--- config.mk ---
export PLATFORM = ihp-sg13g2
export DESIGN_NAME = word_chip_sequencer
export DESIGN_NICKNAME = d
export VERILOG_FILES = /design/src/rtl/word_seq_pkg.sv /design/src/rtl/onehot_dec.sv /design/src/rtl/word_chip_sequencer.sv
export SDC_FILE = /design/constraint.sdc
export NUM_CORES = 1
export LEC_CHECK = 0
export ABC_AREA = 1
export BUFFER_PORTS_ARGS = -buffer_cell sg13g2_buf_1
export CAP_MARGIN = 20
export CORE_AREA = 30 30 93 96
export CTS_CLUSTER_DIAMETER = 100
export DETAILED_ROUTE_END_ITERATION = 8
export DIE_AREA = 0 0 123 126
export GPL_ROUTABILITY_DRIVEN = 0
export GPL_TIMING_DRIVEN = 0
export SLEW_MARGIN = 5
export SYNTH_ARGS = -nofsm -noshare
export SYNTH_HDL_FRONTEND = slang
export SYNTH_SLANG_ARGS = --single-unit
--- constraint.sdc ---
create_clock -name clk -period 1.14 [get_ports clk]
set_clock_uncertainty 0.05 [all_clocks]
set_input_delay 0.285 -clock clk [delete_from_list [all_inputs] [get_ports clk]]
set_output_delay 0.285 -clock clk [all_outputs]
set_load 0.02 [all_outputs]
--- src/rtl/word_seq_pkg.sv ---
// rtl/word_seq_pkg.sv - shared types and sizing helpers for the word chip sequencer
package word_seq_pkg;

    localparam int N_CHIPS_DEFAULT = 6;

    typedef enum logic {
        COLLECT = 1'b0,
        HOLD    = 1'b1
    } seq_state_e;

    // Count must represent 0..n_chips inclusive.
    function automatic int cnt_width(input int n_chips);
        return $clog2(n_chips + 1);
    endfunction

endpackage

--- src/rtl/onehot_dec.sv ---
// rtl/onehot_dec.sv - parametrised binary index to one-hot decoder
module onehot_dec #(
    parameter int N_CHIPS = 6,
    parameter int IDX_W   = 3
) (
    input  logic [IDX_W-1:0]   idx,
    input  logic               en,
    output logic [N_CHIPS-1:0] onehot
);

    always_comb begin
        onehot = '0;
        for (int i = 0; i < N_CHIPS; i++) begin
            onehot[i] = en && (idx == IDX_W'(i));
        end
    end

endmodule

--- src/rtl/word_chip_sequencer.sv ---
// rtl/word_chip_sequencer.sv - word length accumulator issuing a held one-hot chip select
module word_chip_sequencer
    import word_seq_pkg::*;
#(
    parameter int N_CHIPS = N_CHIPS_DEFAULT,
    parameter int CNT_W   = cnt_width(N_CHIPS)
) (
    input  logic               clk,
    input  logic               reset,
    input  logic               en,
    input  logic               char_in,
    input  logic               back_in,
    input  logic               commit,
    input  logic               clear,
    input  logic               ack,
    output logic [N_CHIPS-1:0] sel,
    output logic               sel_valid,
    output logic [CNT_W-1:0]   count,
    output logic               full,
    output logic               overflow
);

    localparam logic [CNT_W-1:0] COUNT_MAX = CNT_W'(N_CHIPS);

    seq_state_e         state_q, state_d;
    logic [CNT_W-1:0]   count_q, count_d;
    logic               overflow_q, overflow_d;
    logic [N_CHIPS-1:0] sel_q, sel_d;
    logic [N_CHIPS-1:0] dec_onehot;

    // Word length L selects chip L-1.
    onehot_dec #(
        .N_CHIPS (N_CHIPS),
        .IDX_W   (CNT_W)
    ) u_dec (
        .idx    (count_q - CNT_W'(1)),
        .en     (1'b1),
        .onehot (dec_onehot)
    );

    always_comb begin
        state_d    = state_q;
        count_d    = count_q;
        overflow_d = overflow_q;
        sel_d      = sel_q;
        if (clear) begin
            state_d    = COLLECT;
            count_d    = '0;
            overflow_d = 1'b0;
            sel_d      = '0;
        end else if (en) begin
            case (state_q)
                COLLECT: begin
                    if (commit && (count_q != '0)) begin
                        sel_d   = dec_onehot;
                        state_d = HOLD;
                    end else if (char_in && !back_in) begin
                        if (count_q < COUNT_MAX) begin
                            count_d = count_q + CNT_W'(1);
                        end else begin
                            overflow_d = 1'b1;
                        end
                    end else if (back_in && !char_in) begin
                        if (count_q != '0) begin
                            count_d = count_q - CNT_W'(1);
                        end
                    end
                end
                HOLD: begin
                    if (ack) begin
                        state_d    = COLLECT;
                        count_d    = '0;
                        overflow_d = 1'b0;
                        sel_d      = '0;
                    end
                end
                default: state_d = COLLECT;
            endcase
        end
    end

    always_ff @(posedge clk) begin
        if (reset) begin
            state_q    <= COLLECT;
            count_q    <= '0;
            overflow_q <= 1'b0;
            sel_q      <= '0;
        end else begin
            state_q    <= state_d;
            count_q    <= count_d;
            overflow_q <= overflow_d;
            sel_q      <= sel_d;
        end
    end

    // en gates the select with no latency; sel_q itself is retained.
    assign sel       = sel_q & {N_CHIPS{en}};
    assign sel_valid = (state_q == HOLD) && en;
    assign count     = count_q;
    assign full      = (count_q == COUNT_MAX);
    assign overflow  = overflow_q;

endmodule

Word-level counts from Yosys, hierarchy flattened

Index checks and enable logic that the tools add are counted.
Widths: inputs -> output; s select.

Register bits: 11
Output and inout bits: 12

Add/subtract/negate cells: 2
Magnitude comparators: 1
Eq/ne operators: 14
Mux-type cells: 18
Bitwise operators: 2
Reductions and logical operators: 12

Operators by type and width:

| operator            | number |
|---|---|
| $mux 3              | 6 |
| $mux 6              | 2 |
| $pmux 6 s2          | 1 |
| $ne 2x2->1 const B  | 5 |
| $eq 3x3->1 const B  | 3 |
| $ne 3x3->1 const B  | 3 |
| $and 6x6->6         | 1 |
| $eq 3x2->1 const B  | 2 |
| $mux 1              | 6 |
| $pmux 3 s2          | 1 |
| $reduce_and 6->1    | 1 |
| $reduce_and 5->1    | 1 |
| $logic_and 1x1->1   | 4 |
| $pmux 1 s2          | 2 |
| $add 3x1->3 const B | 1 |
| $eq 3x1->1 const B  | 1 |
| $logic_not 3->1     | 1 |
| $lt 3x3->1 const B  | 1 |
| $reduce_and 3->1    | 1 |
| $reduce_bool 3->1   | 1 |
| $sub 3x1->3 const B | 1 |
| $logic_not 1->1     | 2 |
| $reduce_or 2->1     | 1 |
| $not 1->1           | 1 |

Logic depth before layout (Yosys ltp)

Gate-level depths: netlist of run 1.

Depth in word-level cells: 6
Gate-level depth with buffers: 9
Mapped depth without buffers: 9

Modules after synthesis

A second synthesis of run 1 with hierarchy kept.

Cells, all modules: 109
Area total of the unflattened synthesis: 1322.5 µm²

By module, submodules not included:

| module              | times used | cells an instance | area each (µm²) | sequential area each (µm²) |
|---|---|---|---|---|
| word_chip_sequencer | 1          | 95                | 1215.4          | 538.9 |
| onehot_dec          | 1          | 14                | 107.0           | 0.0 |

Least setup slack after synthesis of run 1

Ideal clock, no wire load.

Path type: reg-to-reg
Start point: register count_q[0], in the netlist count[0]
End point: register sel_q[2]
Arrival: 759 ps
Setup slack: 201 ps
Stages on the path, launching flop included: 9
Buffers on the path: 0
Period minus slack after synthesis: 939 ps
Path through: dfrbpq_1 -> nor2_2 -> nand2_2 -> nand2_2 -> nand2_1 -> nand2_2 -> inv_2 -> nor2_1 -> nor3_1

Word-level cells in the longest chain between the ends: 4

Ends and longest elaborated chain:

| item                                             | RTL line                                             | text |
|---|---|---|
| from (decl)                                      | word_chip_sequencer.sv:26                            | `logic [CNT_W-1:0] count_q, count_d;` |
| from (signal assigned)                           | word_chip_sequencer.sv:90                            | `count_q <= count_d;` |
| $sub 3x1->3 or $reduce_bool 3->1 (tied branches) | word_chip_sequencer.sv:36, word_chip_sequencer.sv:54 |  |
| $eq 3x2->1 or $logic_and 1x1->1 (tied branches)  | onehot_dec.sv:14, word_chip_sequencer.sv:54          |  |
| $mux 6 or $ne 2x2->1 (tied branches)             | -                                                    |  |
| $pmux 6 s2 or $reduce_and 3->1 (tied branches)   | -                                                    |  |
| to (signal assigned)                             | word_chip_sequencer.sv:92                            | `sel_q <= sel_d;` |
| to (decl)                                        | word_chip_sequencer.sv:28                            | `logic [N_CHIPS-1:0] sel_q, sel_d;` |

Parallel ways exist; a longest one is shown, timed or not. The select of a mux whose other input is x is not followed.
A chain may end at the register's enable or synchronous reset.

Worst setup path in the final report of run 1

Start point: register count_q[1], in the netlist count[1]
End point: output full

Word-level cells in the longest chain between the ends: 1

Ends and longest elaborated chain:

| item       | RTL line                   | text |
|---|---|---|
| $eq 3x3->1 | word_chip_sequencer.sv:100 | `assign full = (count_q == COUNT_MAX);` |
| to (decl)  | word_chip_sequencer.sv:19  | `output logic full,` |

No other way between the ends.

==> results of run 1 <==
-- per-layer routing --
layer | part of all wire | wire (µm) | track usage
Metal5 | 0 | 0 | 0
Metal4 | 0.018 | 49 | 0
Metal3 | 0.50 | 1350 | 0.0462
Metal2 | 0.49 | 1320 | 0.0571
-- path summary, 6_finish.rpt --
kind              slack [ns]     start        to
setup reg to reg        0.16  count[0]  count[0]
hold reg to reg         0.24  sel_q[0]  sel_q[0]
hold / removal          0.24  sel_q[0]  sel_q[0]
setup / recovery        0.09  count[1]      full
-- registers in the layout, indices dropped and copies added, names as in the netlist --
| signal | cells |
|---|---|
| sel_q | 6 |
| count | 3 |
| overflow | 1 |
| state_q | 1 |
-- power groups by stage --
stage | registers (W) | clock network [W] | logic (W)
CTS | 0.000532 | 0.000146 | 0.0000836
floorplan | 0.000544 | 0 | 0.0000582
global placement | 0.000543 | 0 | 0.0000816
detailed placement | 0.000543 | 0 | 0.0000830
global route | 0.000533 | 0.000162 | 0.0000958
finish | 0.000534 | 0.000136 | 0.0000834
-- placed cells by master, fill, tap and decap left out, drive strengths merged, types with 3 or more instances in the layout --
cell type,n
nand2,30
o21ai,3
nor3,5
a21oi,10
nor2,17
tiehi,11
nor2b,5
inv,22
buf,22
dfrbpq,11
nand3,6
-- metrics by stage --
step                      cells  setup TNS, ns
after floorplan             122              0
after global placement      141         -0.147
after detailed placement    141         -0.279
after CTS                   145              0
after global routing        145              0
final                       145              0
-- worst max-delay path, stage by stage (launching register included) --
cell      delay, ns
dfrbpq_2       0.23
nand2_1        0.09
nor2_1         0.10
buf_2          0.13
-- cells by family after synthesis --
family                 count (synthesis)
DFF                                   11
buffers and inverters                 21
other                                  1
AOI/OAI and AO/OA                     14
and+or+nand+nor                       65
-- area by class of cell --
cell class / instances / area share
sequential: 11 / 0.343
timing repair buffer: 19 / 0.0881
tie: 11 / 0.0503
clock inverter: 1 / 0.00343
multi-input combinational: 79 / 0.423
inverter: 21 / 0.0744
clock buffer: 3 / 0.0172
==> qor.csv, run 1 <==
stage;metric;value;unit
finish;finish.instance_area;1590;µm²
global_route;grt_max_degree;9;
yosys;synthMuxAreaShare;0;
yosys;synth.largest_area_cell;dfrbpq_1;
drt;antenna_left;0;
yosys;synth_top_area_frac;0.404;
place;dpl_worst_slack;-0.0674;ns
sta;hold_viol;0;
pwr;p_total;0.000754;W
finish;multi_input_area;671;µm²
drt;dr.pass1.iters;4;
yosys;synth_most_common_cell;nand2_1;
pwr;p_clk_frac;0.180;
drt;num_vias;729;
finish;fin_nets;154;
global_route;overflow;0;
die;initial_core_util;0.333;
cts;cts_tree;built;
drt;wl_per_cell;18.8;µm
yosys;synth-simple-area-share;0.399;
cts;cts_made_buffers;3;
cts;cts.htree.levels;1;
critical_path;cp-start-kind;flip-flop;
drt;wirelength;2.72;mm
cts;clock-sinks;11;
die;dieArea;15500;µm²
drt;drt_first_iter_violations;39;
sta;grt_setup_unrepaired;no;
finish;fin_util;0.395;
die;ios;20;
cts;cts_resized;1;
finish;syn2layout_area_growth;18.8;%
pwr;seq_power_share;0.709;
yosys;yosys_warnings;1;
pwr;switching_share;0.187;
yosys;synth_area;1340;µm²
global_route;grt_pass1_wl;4.46;mm
critical_path;arrival;0.72;ns
finish;drive_gt1_frac;0.124;
finish;fillCellCount;287;
sta;finalCritPeriodShare;0.925;
yosys;synth_commonest_cells;nand2_1 (25), inv_1 (19), nor2_1 (16);
hold_path;hold_path_class;reg -> reg;
cts;cts_setup_buffers;0;
flow_run;cap_violations;0;
yosys;synth-xor-area-share;0;
finish;seqCellArea;544;µm²
yosys;synthCells;112;
yosys;ys_seq_area_frac;0.404;
sta;drv_fanout;0;
pwr;pwr-share-comb;0.111;
place;post_dp_cell_area;1550;µm²
sta;finalMaxSlewViolations;0;
critical_path;path_max_fanout;6;
pwr;powerDensity;475;nW/µm²
sta;worst_hold_slack;0.243;ns
cts;clockRootBuffer;buf_2;
global_route;grt_pass1_vias;783;
cts;clk_path_buf_depth;2;
sta;max_freq;0.948;GHz
critical_path;rr_worst_depth;7;
sta;fin_crit;1.05;ns
finish;antennaDiodeCount;0;
die;coreArea;4010;µm²
sta;setup_slack;0.0854;ns
global_route;antenna_found_initial;0;
cts;clk_latency;0.16;ns
yosys;yosysUniqueCellTypes;17;
yosys;synth_comb_area_leader;simple AND/OR/NAND/NOR gates;
yosys;syn_avg_cell_area;11.9;µm²
yosys;synth_compound_area_frac;0.103;
yosys;synth_ff_type;dfrbpq_1;
critical_path;worst_ep_required_time;0.81;ns
pwr;power_switching;0.000141;W
sta;slew_headroom;0.904;
yosys;ys_top_cells_by_area;dfrbpq_1 (40%), nand2_1 (14%), nor2_1 (8.7%);
global_route;track_usage;0.0255;
critical_path;critPathKind;reg -> out;
cts;cts-hold-fix-buffers;0;
die;tap_cells;0;
place;dp_hpwl;2.33;mm
critical_path;endpoint_kind;output port;
cts;cts.reportedPaths.clkPinSlew;0.07;ns
outcome;status;finished, final reports clean;
die;row_count;17;
drt;routed_via_density;5.03;
sta;worst_pin_slew;0.241;ns
hold_path;hold_depth;2;
pwr;p_int;0.000612;W
yosys;synth-seq-cells;11;
pwr;p_leak;151;nW
die;die_x;123;µm
drt;drc;0;
place;io_buffers;19;
die;dieHeight;126;µm
sta;setup_viol;0;
pwr;ir_worst_vdd;2810;µV
(Power assumes the default switching activity.)
==> run 2: changes to the inputs <==
--- a/config.mk
+++ b/config.mk
@@ -14,7 +14,8 @@
 export DIE_AREA = 0 0 123 126
 export GPL_ROUTABILITY_DRIVEN = 0
 export GPL_TIMING_DRIVEN = 0
-export SLEW_MARGIN = 5
+export HOLD_SLACK_MARGIN = 0.15
+export SLEW_MARGIN = 15
 export SYNTH_ARGS = -nofsm -noshare
 export SYNTH_HDL_FRONTEND = slang
 export SYNTH_SLANG_ARGS = --single-unit
==> constraint.sdc (replaced) <==
create_clock -name clk -period 1.1 [get_ports clk]
set_clock_uncertainty 0.05 [all_clocks]
set_input_delay 0.275 -clock clk [delete_from_list [all_inputs] [get_ports clk]]
set_output_delay 0.275 -clock clk [all_outputs]
set_load 0.02 [all_outputs]
==> run 2 against run 1 <==
  * Register-to-register slack worse by 0.05 ns
  * First-iteration DRC count increased by 2.6%
  * Hold slack hardly changed
  * Sequential cell count is the same
  * Clock power up 4%
  * Via count up 0.14%
  * Largest power group unchanged
  * Total power is 3.7% higher
  * Cell count stayed put
  * Die area unchanged
  * Utilization increased by 0.14 points
  * Combinational power is 4.1% higher
  * Critical path type unchanged
==> qor.csv, run 2 (synthesis gave the netlist of run 1 again) <==
stage;metric;value;unit
drt;wl_per_cell;18.7;µm
pwr;p_clk_frac;0.180;
pwr;seq_power_share;0.709;
drt;antenna_left;0;
cts;cts.htree.levels;1;
die;initial_core_util;0.333;
critical_path;rr_endpoint;count[0];
critical_path;arrival;0.70;ns
cts;clock-sinks;11;
sta;fin_crit;1.02;ns
finish;fin_nets;154;
critical_path;rrSetupSlack;0.11;ns
critical_path;path_max_fanout;6;
critical_path;r2r_start;count[0];
global_route;overflow;0;
die;coreArea;4010;µm²
sta;finalCritPeriodShare;0.931;
critical_path;cp-endpoint;sel_valid;
critical_path;crit_start;state_q;
finish;antennaDiodeCount;0;
drt;drc;0;
place;dp_hpwl;2.33;mm
sta;finalMaxSlewViolations;0;
finish;final_cell_mix;nand2_1 (25), inv_1 (20), buf_1 (17);
pwr;p_leak;150;nW
place;io_buffers;19;
pwr;powerDensity;491;nW/µm²
finish;final_common_cell;nand2_1;
sta;grt_setup_unrepaired;no;
pwr;pwr-share-comb;0.111;
global_route;antenna_found_initial;0;
cts;clk_path_buf_depth;2;
cts;clockRootBuffer;buf_2;
finish;instances_no_fill;145;
global_route;grt_pass1_wl;4.46;mm
drt;num_vias;730;
global_route;busiest_layer;Metal2;
finish;largest_reg_flops;6;
drt;dr.pass1.iters;4;
critical_path;critPathKind;reg -> out;
die;dieArea;15500;µm²
drt;routed_via_density;5.03;
sta;worst_hold_slack;0.243;ns
die;dieHeight;126;µm
finish;finish.instance_area;1590;µm²
cts;cts-hold-fix-buffers;0;
sta;max_freq;0.976;GHz
place;dp_cells;141;
pwr;switching_share;0.187;
global_route;grt_pass1_vias;783;
die;die_x;123;µm
outcome;status;finished, final reports clean;
pwr;p_total;0.000782;W
pwr;p_int;0.000635;W
flow_run;cap_violations;0;
cts;cts.reportedPaths.clkPinSlew;0.06;ns
critical_path;worst_ep_required_time;0.77;ns
hold_path;hold_path_class;reg -> reg;
place;post_dp_cell_area;1550;µm²
global_route;use_metal3;0.0462;
die;row_count;17;
drt;wirelength;2.71;mm
finish;drive_gt1_frac;0.138;
sta;hold_viol;0;
critical_path;rr_worst_depth;7;
sta;worst_pin_slew;0.241;ns
global_route;grt_use_metal4;0;
cts;cts_tree;built;
critical_path;cp-start-kind;flip-flop;
finish;fillCellCount;287;
die;tap_cells;0;
pwr;ir_worst_vdd;2920;µV
sta;setup_viol;0;
sta;drv_fanout;0;
finish;syn2layout_area_growth;19.2;%
global_route;grt_use_metal2;0.0571;
cts;cts_made_buffers;3;
global_route;grt_max_degree;9;
die;ios;20;
critical_path;endpoint_kind;output port;
pwr;power_switching;0.000146;W
drt;drt_first_iter_violations;40;
sta;slew_headroom;0.904;
finish;top_register;sel_q;
global_route;track_usage;0.0255;
cts;clk_latency;0.16;ns
-- run 2: cell count changes in the layout (fill, tap and decap cells not counted) --
cell	delta
buf_1	-1
nor2_2	+1
nor2_1	-1
buf_2	+1
-- run 2: worst min-delay path by stage --
stage	slack, ns	cells past startpoint	from	endpoint
floorplan	0.22	2	sel_q[0]	sel_q[0]
global placement	0.23	2	overflow	overflow
detailed placement	0.23	2	overflow	overflow
CTS	0.25	2	overflow	overflow
global route	0.27	2	sel_q[0]	sel_q[0]
finish	0.24	2	sel_q[0]	sel_q[0]
-- run 2: power by group through the flow --
stage | clock (W) | sequential, W | combinational, W
after CTS | 0.000151 | 0.000552 | 0.0000866
after detailed placement | 0 | 0.000563 | 0.0000860
final | 0.000141 | 0.000554 | 0.0000868
after floorplan | 0 | 0.000563 | 0.0000603
after global routing | 0.000168 | 0.000552 | 0.0000996
after global placement | 0 | 0.000563 | 0.0000846
-- run 2: what timing repair did --
action	in CTS	in global routing
gates cloned	0	0
endpoints found under the setup margin	1	8
setup buffers	0	0
resized for setup	2	4
-- run 2: layout make-up --
| cell class | instances | area [µm²] | area share |
|---|---|---|---|
| flip-flops and latches | 11 | 544 | 0.342 |
| multi-input cells | 79 | 675 | 0.424 |
| clock inverters | 1 | 5.44 | 0.00342 |
| tie cells | 11 | 79.8 | 0.0502 |
| clock buffers | 3 | 27.2 | 0.0171 |
| inverters | 21 | 118 | 0.0741 |
| repair buffers | 19 | 142 | 0.0889 |
-- run 2: layer usage --
layer,vias up,wire length [µm]
Metal1,408,-
Metal2,310,1320
Metal3,12,1350
Metal4,0,49
Metal5,-,0
-- run 2: metrics by stage --
step | TNS [ns] | utilization | setup slack, ns
after global placement | -0.362 | 0.386 | -0.0691
final | 0 | 0.397 | 0.0754
after detailed placement | -0.537 | 0.386 | -0.0974
after floorplan | 0 | - | 0.161
after CTS | 0 | 0.395 | 0.00537
after global routing | 0 | 0.397 | 0.00588
-- run 2: worst max-delay path, cell delays in order (launching register included) --
cell,delay (ns)
dfrbpq_1,0.28
nand2_1,0.10
inv_1,0.04
buf_1,0.12
==> run 3: changes to the inputs <==
--- a/config.mk
+++ b/config.mk
@@ -5,7 +5,7 @@
 export SDC_FILE = /design/constraint.sdc
 export NUM_CORES = 1
 export LEC_CHECK = 0
-export ABC_AREA = 1
+export ABC_AREA = 0
 export BUFFER_PORTS_ARGS = -buffer_cell sg13g2_buf_1
 export CAP_MARGIN = 20
 export CORE_AREA = 30 30 93 96
==> run 3 against run 2 <==
  * The run now ends with negative setup slack unresolved
  * Sequential power decreased by 2%
  * Worst setup slack got worse by 0.24 ns
  * Routed wire length grew 12%
  * Fmax down 19%
  * Sequential share of layout area shrank 3.8 points
  * Global-route usage increased by 0.064 points
  * Clock power up 9.9%
  * Cell count down 8.3%
  * Largest power group unchanged
  * Via count rose by 2.6%
  * Synthesized area down 0.82%
==> qor.csv, run 3 <==
stage;metric;value;unit
outcome;status;finished, violations left;
outcome;failed_checks;negative setup slack;
yosys;ys_seq_area_frac;0.407;
cts;cts.htree.levels;1;
critical_path;endpoint_kind;flip-flop;
pwr;ir_worst_vdd;2490;µV
finish;final_common_cell;buf_1;
sta;worst_pin_slew;0.227;ns
place;dpl_worst_slack;-0.323;ns
yosys;syn_avg_cell_area;15.4;µm²
flow_run;cap_violations;0;
cts;clk_path_buf_depth;2;
drt;routed_via_density;5.63;
hold_path;hold_path_class;in -> reg;
die;dieArea;15500;µm²
drt;wl_metal3;1.50;mm
finish;syn2layout_area_growth;35.6;%
critical_path;path_max_fanout;4;
sta;finalMaxSlewViolations;0;
yosys;yosysUniqueCellTypes;28;
place;post_dp_cell_area;1570;µm²
global_route;overflow;0;
finish;seqCellArea;546;µm²
die;ios;20;
finish;multi_input_area;704;µm²
pwr;p_int;0.000638;W
global_route;grt_pass1_wl;4.61;mm
cts;cts.reportedPaths.clkPinSlew;0.08;ns
finish;fillCellCount;255;
critical_path;arrival;1.30;ns
drt;wl_metal4;67;µm
finish;top_register;sel_q;
drt;drc;0;
finish;antennaDiodeCount;0;
yosys;synth-seq-cells;11;
drt;wirelength;3.05;mm
die;tap_cells;0;
sta;worst_hold_slack;0.209;ns
yosys;synth_commonest_cells;dfrbpq_1 (11), and2_1 (9), a21oi_1 (7);
sta;grt_setup_unrepaired;yes;
die;coreArea;4010;µm²
cts;clock-sinks;11;
yosys;synth.largest_area_cell;dfrbpq_1;
finish;drive_gt1_frac;0.286;
global_route;antenna_found_initial;0;
global_route;track_usage;0.0262;
pwr;pwr-share-comb;0.113;
global_route;grt_pass1_vias;760;
finish;finish.instance_area;1800;µm²
sta;drv_fanout;0;
yosys;synth_ff_type;dfrbpq_1;
sta;setup_slack;-0.169;ns
yosys;synth_top_area_frac;0.407;
drt;wl_per_cell;22.9;µm
critical_path;cp-start-kind;flip-flop;
die;dieHeight;126;µm
critical_path;critPathKind;reg -> reg;
pwr;switching_share;0.186;
sta;setup_viol;11;
finish;fin_nets;142;
yosys;synthCells;86;
sta;finalCritPeriodShare;1.15;
pwr;powerDensity;437;nW/µm²
critical_path;worst_ep_required_time;1.13;ns
cts;cts_tree;built;
sta;hold_viol;0;
sta;fin_crit;1.27;ns
finish;largest_reg_flops;6;
yosys;yosys_warnings;1;
sta;max_freq;0.788;GHz
drt;num_vias;749;
cts;clk_latency;0.18;ns
drt;antenna_left;0;
pwr;seq_power_share;0.690;
yosys;synth_most_common_cell;dfrbpq_1;
global_route;grt_max_degree;9;
drt;wl_metal2;1.48;mm
yosys;synth_area;1320;µm²
die;initial_core_util;0.330;
sta;slew_headroom;0.909;
pwr;p_leak;148;nW
die;die_x;123;µm
place;io_buffers;19;
cts;clockRootBuffer;buf_2;
cts;cts_made_buffers;3;
die;row_count;17;
pwr;p_clk_frac;0.197;
drt;dr.pass1.iters;4;
yosys;ys_top_cells_by_area;dfrbpq_1 (41%), and2_1 (6.2%), a21oi_1 (4.8%);
finish;final_cell_mix;buf_1 (25), tiehi (11), buf_2 (10);
pwr;power_switching;0.000146;W
drt;drt_first_iter_violations;41;
place;dp_hpwl;2.15;mm
run 3: cell count changes in the layout (fill, tap and decap cells not counted), moves of 3 or more:
cell	change
and2_1	+6
buf_8	+7
inv_1	-16
nand3b_1	+3
a21oi_2	+4
a21oi_1	-7
buf_2	+5
buf_1	+8
nor2_1	-13
nand2_1	-23
nand4_1	+5
nor3_1	-4
run 3: critical path, cell delays in order (launching register included):
cell      delay (ns)
dfrbpq_2        0.21
buf_8           0.07
or3_1           0.19
a221oi_1        0.20
nor2b_2         0.19
mux2_1          0.19
and2_1          0.07
run 3: per-layer routing:
metal	vias up	global-route usage	share of wire
Metal3	18	0.0495	0.49
Metal5	-	0	0
Metal2	342	0.0556	0.48
Metal4	0	0	0.022
Metal1	389	-	-
run 3: cell families after synthesis:
logic type             synth area share
other                           0.00548
flip-flops                        0.407
multiplexers                     0.0425
AND/OR/NAND/NOR                   0.303
XOR/XNOR                         0.0219
buffers and inverters            0.0959
AO/OA/AOI/OAI                     0.125
run 3: cell type report:
type	instances	area share
timing repair buffer	37	0.211
tie	11	0.0444
clock buffer	3	0.0152
sequential	11	0.304
inverter	4	0.0131
multi-input combinational	64	0.392
buffer	2	0.0172
clock inverter	1	0.00303
run 3: power groups by stage:
| stage | Combinational, W | Clock (W) | Sequential [W] |
|---|---|---|---|
| floorplan | 0.0000529 | 0 | 0.000555 |
| global placement | 0.0000714 | 0 | 0.000553 |
| detailed placement | 0.0000747 | 0 | 0.000553 |
| CTS | 0.0000820 | 0.000154 | 0.000541 |
| global route | 0.0000965 | 0.000173 | 0.000540 |
| finish | 0.0000887 | 0.000155 | 0.000541 |
run 3: what timing repair did:
action / 4_1_cts / 5_1_grt
gates resized for setup: 26 / 17
setup buffers: 9 / 5
endpoints found under the setup margin: 17 / 17
hold buffers: 0 / 0
pin swaps: 6 / 12
run 3: path summary, 6_finish.rpt:
path | from | end | slack (ns) | cells past startpoint
max | count[1] | count[2] | -0.17 | 6
min | ack | overflow | 0.21 | 2
max reg2reg | count[1] | count[2] | -0.17 | 6
min reg2reg | sel_q[2] | sel_q[2] | 0.26 | 2
run 3: metrics by stage:
stage / util / instances / power (W) / setup TNS (ns)
finish: 0.448 / 133 / 0.000784 / -0.873
CTS: 0.432 / 130 / 0.000777 / -0.611
detailed placement: 0.393 / 120 / 0.000627 / -2.70
global placement: 0.384 / 115 / 0.000625 / -0.582
floorplan: - / 96 / 0.000608 / -0.146
global route: 0.448 / 133 / 0.000809 / -1.45
